`src/rtl/maze_pkg.sv`:
```
// Shared maze definitions: grid geometry, cell encodings, direction and FSM state types.
package maze_pkg;

  localparam int GRID_DIM = 8;
  localparam int ADDR_W   = 6;
  localparam int CELL_W   = 2;
  localparam int COORD_W  = 3;

  localparam logic [CELL_W-1:0] CELL_FREE = 2'd0;
  localparam logic [CELL_W-1:0] CELL_WALL = 2'd1;
  localparam logic [CELL_W-1:0] CELL_GOAL = 2'd2;

  typedef enum logic [1:0] {
    DIR_UP,
    DIR_DOWN,
    DIR_LEFT,
    DIR_RIGHT
  } dir_t;

  typedef enum logic [1:0] {
    ST_IDLE,
    ST_REQ,
    ST_CHECK,
    ST_WIN
  } state_t;

  // Row-major address on an 8x8 grid: row*8 + col.
  function automatic logic [ADDR_W-1:0] cell_addr(input logic [COORD_W-1:0] row,
                                                  input logic [COORD_W-1:0] col);
    return {row, col};
  endfunction

endpackage

```
`src/rtl/maze_player_ctrl_if.sv`:
```
// Read-only maze memory port: address/command out of the controller, cell value back.
interface maze_player_ctrl_if;
  import maze_pkg::*;

  logic [ADDR_W-1:0] mem_address;
  logic              mem_command;
  logic [CELL_W-1:0] mem_data;

  modport master (output mem_address, output mem_command, input mem_data);
  modport slave  (input mem_address, input mem_command, output mem_data);

endinterface

```
`src/rtl/maze_step_calc.sv`:
```
// Combinational one-step move: target cell for a direction plus an off-grid flag.
module maze_step_calc
  import maze_pkg::*;
(
  input  logic [COORD_W-1:0] row,
  input  logic [COORD_W-1:0] col,
  input  dir_t               dir,
  output logic [COORD_W-1:0] tgt_row,
  output logic [COORD_W-1:0] tgt_col,
  output logic [ADDR_W-1:0]  tgt_addr,
  output logic               off_grid
);

  localparam logic [COORD_W-1:0] EDGE_LO = '0;
  localparam logic [COORD_W-1:0] EDGE_HI = COORD_W'(GRID_DIM - 1);

  always_comb begin
    tgt_row  = row;
    tgt_col  = col;
    off_grid = 1'b0;
    case (dir)
      DIR_UP: begin
        if (row == EDGE_LO) off_grid = 1'b1;
        else                tgt_row  = row - 3'd1;
      end
      DIR_DOWN: begin
        if (row == EDGE_HI) off_grid = 1'b1;
        else                tgt_row  = row + 3'd1;
      end
      DIR_LEFT: begin
        if (col == EDGE_LO) off_grid = 1'b1;
        else                tgt_col  = col - 3'd1;
      end
      DIR_RIGHT: begin
        if (col == EDGE_HI) off_grid = 1'b1;
        else                tgt_col  = col + 3'd1;
      end
      default: off_grid = 1'b1;
    endcase
  end

  assign tgt_addr = cell_addr(tgt_row, tgt_col);

endmodule

```
`src/rtl/maze_player_ctrl.sv`:
```
// Player movement controller: button-driven moves validated by one maze memory read each.
module maze_player_ctrl
  import maze_pkg::*;
#(
  parameter logic [COORD_W-1:0] START_ROW = 3'd1,
  parameter logic [COORD_W-1:0] START_COL = 3'd4
) (
  input  logic               clk,
  input  logic               rst,
  input  logic               btn_up,
  input  logic               btn_down,
  input  logic               btn_left,
  input  logic               btn_right,
  maze_player_ctrl_if.master mem,
  output logic [COORD_W-1:0] pos_row,
  output logic [COORD_W-1:0] pos_col,
  output logic               busy,
  output logic               bump,
  output logic               win,
  output logic [7:0]         move_count
);

  state_t             state;
  dir_t               dir;
  logic               any_btn;
  logic [COORD_W-1:0] step_row;
  logic [COORD_W-1:0] step_col;
  logic [ADDR_W-1:0]  step_addr;
  logic               step_off;
  logic [COORD_W-1:0] tgt_row;
  logic [COORD_W-1:0] tgt_col;
  logic [ADDR_W-1:0]  addr_q;

  function automatic logic [7:0] sat_inc(input logic [7:0] v);
    return (v == 8'hFF) ? v : v + 8'd1;
  endfunction

  assign any_btn = btn_up | btn_down | btn_left | btn_right;

  always_comb begin
    dir = DIR_RIGHT;
    if (btn_up)        dir = DIR_UP;
    else if (btn_down) dir = DIR_DOWN;
    else if (btn_left) dir = DIR_LEFT;
  end

  maze_step_calc u_step (
    .row      (pos_row),
    .col      (pos_col),
    .dir      (dir),
    .tgt_row  (step_row),
    .tgt_col  (step_col),
    .tgt_addr (step_addr),
    .off_grid (step_off)
  );

  assign mem.mem_address = addr_q;
  assign mem.mem_command = 1'b1;

  always_ff @(posedge clk) begin
    if (rst) begin
      state      <= ST_IDLE;
      pos_row    <= START_ROW;
      pos_col    <= START_COL;
      addr_q     <= cell_addr(START_ROW, START_COL);
      busy       <= 1'b0;
      bump       <= 1'b0;
      win        <= 1'b0;
      move_count <= 8'd0;
    end else begin
      bump <= 1'b0;
      case (state)
        ST_IDLE: begin
          if (any_btn) begin
            // Off-grid moves are rejected without touching memory.
            if (step_off) begin
              bump <= 1'b1;
            end else begin
              tgt_row <= step_row;
              tgt_col <= step_col;
              addr_q  <= step_addr;
              busy    <= 1'b1;
              state   <= ST_REQ;
            end
          end
        end
        ST_REQ: state <= ST_CHECK;
        ST_CHECK: begin
          busy <= 1'b0;
          // On acceptance addr_q already holds the new position's address.
          case (mem.mem_data)
            CELL_FREE: begin
              pos_row    <= tgt_row;
              pos_col    <= tgt_col;
              move_count <= sat_inc(move_count);
              state      <= ST_IDLE;
            end
            CELL_GOAL: begin
              pos_row    <= tgt_row;
              pos_col    <= tgt_col;
              move_count <= sat_inc(move_count);
              win        <= 1'b1;
              state      <= ST_WIN;
            end
            default: begin
              bump   <= 1'b1;
              addr_q <= cell_addr(pos_row, pos_col);
              state  <= ST_IDLE;
            end
          endcase
        end
        ST_WIN:  state <= ST_WIN;
        default: state <= ST_IDLE;
      endcase
    end
  end

endmodule

```
`src/flat_wrapper.sv`:
```
// flat-port wrapper written by rule: the top's interface ports become plain ports
module maze_player_ctrl_flat import maze_pkg::*;
#(
  parameter logic [COORD_W-1:0] START_ROW = 3'd1,
  parameter logic [COORD_W-1:0] START_COL = 3'd4
)
  (clk, rst, btn_up, btn_down, btn_left, btn_right, pos_row, pos_col, busy, bump, win, move_count, mem_mem_address, mem_mem_command, mem_mem_data);
  maze_player_ctrl_if mem_i ();
  input  logic clk;
  input  logic rst;
  input  logic btn_up;
  input  logic btn_down;
  input  logic btn_left;
  input  logic btn_right;
  output logic [COORD_W-1:0] pos_row;
  output logic [COORD_W-1:0] pos_col;
  output logic busy;
  output logic bump;
  output logic win;
  output logic [7:0] move_count;
  output wire logic [$bits(mem_i.mem_address)-1:0] mem_mem_address;
  output wire logic [$bits(mem_i.mem_command)-1:0] mem_mem_command;
  input wire logic [$bits(mem_i.mem_data)-1:0] mem_mem_data;
  assign mem_mem_address = mem_i.mem_address;
  assign mem_mem_command = mem_i.mem_command;
  assign mem_i.mem_data = mem_mem_data;
  maze_player_ctrl #(.START_ROW(START_ROW), .START_COL(START_COL)) u_core (.clk(clk), .rst(rst), .btn_up(btn_up), .btn_down(btn_down), .btn_left(btn_left), .btn_right(btn_right), .mem(mem_i), .pos_row(pos_row), .pos_col(pos_col), .busy(busy), .bump(bump), .win(win), .move_count(move_count));
endmodule
```
`config.mk`:
```
export PLATFORM = ihp-sg13g2
export DESIGN_NAME = maze_player_ctrl_flat
export DESIGN_NICKNAME = d
export VERILOG_FILES = /design/src/rtl/maze_pkg.sv /design/src/rtl/maze_player_ctrl_if.sv /design/src/rtl/maze_step_calc.sv /design/src/rtl/maze_player_ctrl.sv /design/src/flat_wrapper.sv
export SDC_FILE = /design/constraint.sdc
export NUM_CORES = 1
export LEC_CHECK = 0
export ABC_AREA = 1
export BUFFER_PORTS_ARGS = -buffer_cell sg13g2_buf_2
export CAP_MARGIN = 20
export CORE_UTILIZATION = 55
export DETAILED_ROUTE_END_ITERATION = 8
export GPL_ROUTABILITY_DRIVEN = 0
export GPL_TIMING_DRIVEN = 0
export PLACE_DENSITY_LB_ADDON = 0.12
export SKIP_LAST_GASP = 1
export SYNTH_ARGS = -nofsm -noshare
export SYNTH_HDL_FRONTEND = slang
export SYNTH_HIERARCHICAL = 1
export SYNTH_SLANG_ARGS = --single-unit
```
`constraint.sdc`:
```
create_clock -name clk -period 1.7 [get_ports clk]
set_input_delay 0.17 -clock clk [delete_from_list [all_inputs] [get_ports clk]]
set_output_delay 0.17 -clock clk [all_outputs]
set_load 0.01 [all_outputs]
```
# Word-level counts from Yosys, hierarchy flattened

Index checks and enable logic that the tools add are counted.

Register bits after elaboration: 31
Bits of input ports: 8
Output and inout port bits: 24
Word-level logic and storage cells: 77

Add/subtract/negate cells: 5
Equality and inequality tests: 13
Mux-type cells: 29
Bitwise logic cells: 6
Reductions and logical operators: 14

Operators with widths:

| operator            | number |
|---|---|
| $mux 6              | 3 |
| $mux 3              | 4 |
| $pmux 3 s2          | 2 |
| $pmux 6 s2          | 1 |
| $eq 2x2->1 const B  | 5 |
| $mux 1              | 10 |
| $mux 2              | 5 |
| $add 8x1->8 const B | 1 |
| $eq 8x8->1 const B  | 1 |
| $pmux 2 s4          | 1 |
| $reduce_and 4->1    | 2 |
| $add 3x1->3 const B | 2 |
| $eq 3x3->1 const B  | 2 |
| $logic_not 2->1     | 3 |
| $logic_not 3->1     | 2 |
| $reduce_and 2->1    | 3 |
| $reduce_and 3->1    | 2 |
| $sub 3x1->3 const B | 2 |
| $eq 2x1->1 const B  | 2 |
| $ne 2x2->1 const B  | 2 |
| $pmux 1 s2          | 2 |
| $pmux 1 s4          | 1 |
| $not 1->1           | 3 |
| $or 1x1->1          | 3 |
| other kinds (3)     | 3 |

# Depth between registers and ports, before layout

Depth after elaboration: 8
Depth in mapped cells: 13
Depth with buffers taken out: 12

# By module

The synthesis kept the hierarchy.

By module, submodules not included:

| module           | instances | cells an instance | area an instance (µm²) | sequential area each (µm²) |
|---|---|---|---|---|
| maze_player_ctrl | 1         | 183               | 2810.5                 | 1518.7 |
| maze_step_calc   | 1         | 55                | 522.5                  | 0.0 |

# Worst setup path after synthesis

Ideal clock, no wire load.

Kind: input to register
Start: input port btn_down
End: register u_core.tgt_col[2]
Setup time: 0.126 ns
Data arrival time: 1.275 ns
Required time: 1.574 ns
Path slack: 0.299 ns
Stages on the path: 13
Path buffers: 1
Cell sequence: inv_1 a21oi_1 nor2_2 nor2b_1 nor2_1 nand3_1 inv_1 nand3_1 nand2b_2 nor2_2 buf_8 nand2_1 o21ai_1

Word-level cells in the longest chain between the ends: 6
Elaborated cells between the ends (all ways): 13
Classes of those cells: eq/ne (3); mux (4); bitwise (4); reduce/logical (2)

Ends and longest elaborated chain:

| element                               | line                   | RTL |
|---|---|---|
| from (decl)                           | flat_wrapper.sv:12     | `input logic btn_down;` |
| $mux 2 (*)                            | maze_player_ctrl.sv:43 | `else if (btn_down) dir = DIR_DOWN;` |
| $mux 2 (*)                            | maze_player_ctrl.sv:42 | `if (btn_up) dir = DIR_UP;` |
| net u_core.dir[0]                     | maze_player_ctrl.sv:24 | `dir_t dir;` |
| $eq 2x2->1 (tied with other cells)    | maze_step_calc.sv:21   | `case (dir)` |
| $pmux 1 s4 (*)                        | maze_step_calc.sv:21   |  |
| net u_core.step_off                   | maze_player_ctrl.sv:29 | `logic step_off;` |
| $not 1->1 (no source line) (*)        | --                     |  |
| $reduce_and 4->1 (no source line) (*) | --                     |  |
| to (signal assigned)                  | maze_player_ctrl.sv:80 | `tgt_col <= step_col;` |
| to (decl)                             | maze_player_ctrl.sv:31 | `logic [COORD_W-1:0] tgt_col;` |

The timed path passes the listed nets; every way through them passes the cells marked *.
A chain may end at the register's enable or synchronous reset.

# Worst setup path in the final report

Start: register u_core.pos_row[2]
End: register u_core.tgt_col[2]

Word-level cells in the longest chain between the ends: 5
Elaborated cells between the ends (all ways): 7
Classes of those cells: eq/ne (1); mux (3); bitwise (1); reduce/logical (2)

Ends and longest elaborated chain:

| element                                              | line                                       | RTL |
|---|---|---|
| from (decl)                                          | maze_player_ctrl.sv:15                     | `output logic [COORD_W-1:0] pos_row,` |
| from (signal assigned)                               | maze_player_ctrl.sv:93                     | `pos_row <= tgt_row;` |
| from (signal assigned)                               | maze_player_ctrl.sv:99                     | `pos_row <= tgt_row;` |
| $eq 3x3->1 / $logic_not 3->1 (equally long branches) | maze_step_calc.sv:27, maze_step_calc.sv:23 |  |
| $mux 1 (on tied branches)                            | maze_step_calc.sv:27, maze_step_calc.sv:23 |  |
| $pmux 1 s4 (*)                                       | maze_step_calc.sv:21                       |  |
| net u_core.step_off                                  | maze_player_ctrl.sv:29                     |  |
| $not 1->1 (no source line) (*)                       | --                                         |  |
| $reduce_and 4->1 (no source line) (*)                | --                                         |  |

Marks and branches as above.

==> run summary <==
Status: completed
N_diodes: 0
Fmax: 655.4 MHz
Wirelength per Cell: 17.92 um
Worst R2R Path Depth: 13
Placed cells: 305
Initial DRC Count: 111
Routed via count: 1632
CTS buffer count: 9
Antenna Nets Post-Route: 0
Max Cap Viol: 0
Register area share after synthesis: 0.4556
Critical path capture point type: flop
CP required: 1.79 ns
Core ar.: 0.005842 sq mm
Initial antenna violation count: 0
Tmin final: 1.526 ns
Synthesized area: 0.003333 sq mm
Hold Crit Start: mem_mem_data[1]
Worst Path Arrival: 1.61 ns
Sum of negative setup slack: 0 ns
Distinct cells, synth: 25
Drt first pass iters: 4
Count of final setup violators: 0
Max-fanout violation count: 0
Worst R2R Setup Slack: 0.17 ns
R2r endpoint: u_core/tgt_col[2]
Root Driver: buf_4
Slew Viols, Final: 0
Largest net degree at the start of global routing: 9
Hold-fix buffers at CTS: 0
Metal2 wire length: 3.022 mm
CTS tree: done
Tot Pwr: 0.001862 W
Gate Count Post-Synth: 238
Worst Skew: 0.004902 ns
Fin crit share: 0.8975
Hold Path Class: input port to flop
Min-Delay Endpoint: u_core/win
Vias in the first global route: 1693
Worst-Skew Late Latency: 0.22 ns
IO Count: 32
Gr ovfl total: 0
Primary FF master, synth: dfrbpq_1
Initial Util: 0.5705
Final HPWL DP: 4.506 mm
CP Class: flop to flop
VDD IR max: 4.949 mV
Clock Pin Slew Worst Setup and Hold Paths: 0.04 ns
Hold path depth: 3
Metal3 wire len: 2.543 mm
Clock buffer depth: 2
PortBufs: 30
Via/cell ratio: 5.132
Global-route wire length before repair: 9.216 mm
Drt drc: 0
H-tree depth: 3
Startpoint types: flop
WL final: 5.699 mm
Syn avg cell area: 14.00 sq um
Power Density: 460.7 mW/mm^2
Non-Filler Instances: 318
Die W: 112.8 um
Well Taps: 0
Routed wl Metal4: 133 um
# nets final: 327
Actual slew at the worst max-slew pin: 0.2794 ns
Area growth from synthesis to layout: 21.28%
FF+latch count, synth: 31
Die height: 112.8 um
Slew HR: 0.8886
Leak: 128.8 nW
Overall Global Routing Usage: 0.06661
Fin. Hold Viols: 0
Fraction of layout instances using a drive strength above 1: 0.2390
CP max FO: 8
Floorplan row count: 20
# clock sinks: 31
Die area: 0.01273 sq mm
Reg2Reg Launch Point: u_core/pos_row[2]
Synth Warn #: 5
layout make-up:
| cell class | instances | area, sq um |
|---|---|---|
| plain buffers | 13 | 125.2 |
| clock buffers | 9 | 130.6 |
| clock inverters | 1 | 5.443 |
| fillers | 310 | 1800 |
| inverters | 32 | 183.3 |
| multi-input cells | 161 | 1504 |
| flip-flops and latches | 31 | 1522 |
| tie cells | 32 | 232.2 |
| repair buffers | 39 | 339.3 |
cell usage after synthesis, types with 2 or more instances:
library cell / count / share of area
a221oi_1: 2 / 0.0087
buf_1: 10 / 0.022
dfrbpq_1: 31 / 0.46
xnor2_1: 5 / 0.022
o21ai_1: 13 / 0.035
a22oi_1: 2 / 0.0065
nor3_2: 3 / 0.015
nand3_1: 21 / 0.057
nor2b_1: 13 / 0.035
buf_4: 2 / 0.0087
inv_2: 2 / 0.0044
nand2b_2: 3 / 0.013
nor2_2: 9 / 0.029
nand2_2: 12 / 0.039
nand2b_1: 3 / 0.0082
nor2_1: 10 / 0.022
inv_1: 29 / 0.047
a21oi_1: 24 / 0.065
nand2_1: 38 / 0.083
where the power goes:
group	total [W]	internal (W)	switching (W)
registers	0.00116	0.00112	0.0000393
clock network	0.000363	0.000195	0.000168
logic	0.000345	0.000154	0.000191
registers in the layout, summed over array words and instances, names as in the netlist, 2 cells and up:
register / count
u_core/pos_row: 3
u_core/tgt_row: 3
u_core/pos_col: 3
u_core/mem.mem_address: 6
u_core/move_count: 8
u_core/state: 2
u_core/tgt_col: 3
routing by layer:
metal	up-vias	global-route usage	part of all wire
Metal2	698	0.1612	0.53
Metal3	23	0.1111	0.45
Metal1	911	-	-
Metal5	-	0	0
Metal4	0	0	0.023
worst max-delay path by stage:
| stage | start | end | slack [ns] | depth (start not counted) |
|---|---|---|---|---|
| after floorplan | btn_down | u_core/tgt_col[2] | 0.30 | 13 |
| after global placement | btn_down | u_core/tgt_row[0] | -0.00003 | 14 |
| after detailed placement | btn_down | u_core/tgt_row[2] | -0.22 | 15 |
| after CTS | u_core/pos_row[1] | u_core/tgt_row[2] | 0.03 | 13 |
| after global routing | u_core/pos_row[2] | u_core/tgt_col[2] | -0.01 | 13 |
| final | u_core/pos_row[2] | u_core/tgt_col[2] | 0.17 | 13 |
metrics by stage:
| stage | cell area [sq um] | setup WS, ns | util | hold WS (ns) |
|---|---|---|---|---|
| final | 4042 | 0.1743 | 0.6919 | 0.1661 |
| after global routing | 4042 | -0.01104 | 0.6919 | 0.1579 |
| after CTS | 4015 | 0.02550 | 0.6873 | 0.1555 |
| after detailed placement | 3874 | -0.2206 | 0.6630 | 0.2877 |
| after global placement | 3830 | -0.00003075 | 0.6556 | 0.2772 |
| after floorplan | 3558 | 0.2989 | - | 0.2705 |
worst max-delay path, cell delays in order, from the launching register on:
cell and delay [ns]:
dfrbpq_1 0.22, inv_1 0.11, nand2_2 0.07, nor2b_1 0.04, nor2_1 0.06, nand3_1 0.12
inv_1 0.08, nand3_1 0.13, nand2b_2 0.16, nor2_2 0.10, buf_8 0.10, buf_2 0.11
nand2_1 0.07, o21ai_1 0.04
what timing repair did:
item                       CTS  global route
setup endpoints to repair    1             5
setup buffers                0             3
resized for setup            1             3
logic make-up after synthesis:
family / synth area share
buffers and inverters: 0.09254
other: 0.002178
xor gates and xnor gates: 0.02613
and+or+nand+nor: 0.3076
AOI/OAI and AO/OA: 0.1159
DFF: 0.4556
cells in the final DEF, fill, tap and decap left out, drive strengths merged:
master	netlist	final
nor3	4	4
nor2b	13	13
nand4	1	1
nand3	21	21
nand2	50	50
tiehi	1	32
nand2b	6	6
buf	13	61
xnor2	5	5
inv	32	33
xor2	1	1
nor2	19	19
a22oi	2	2
a21oi	24	24
dfrbpq	31	31
a221oi	2	2
o21ai	13	13
(Power assumes the default switching activity.)
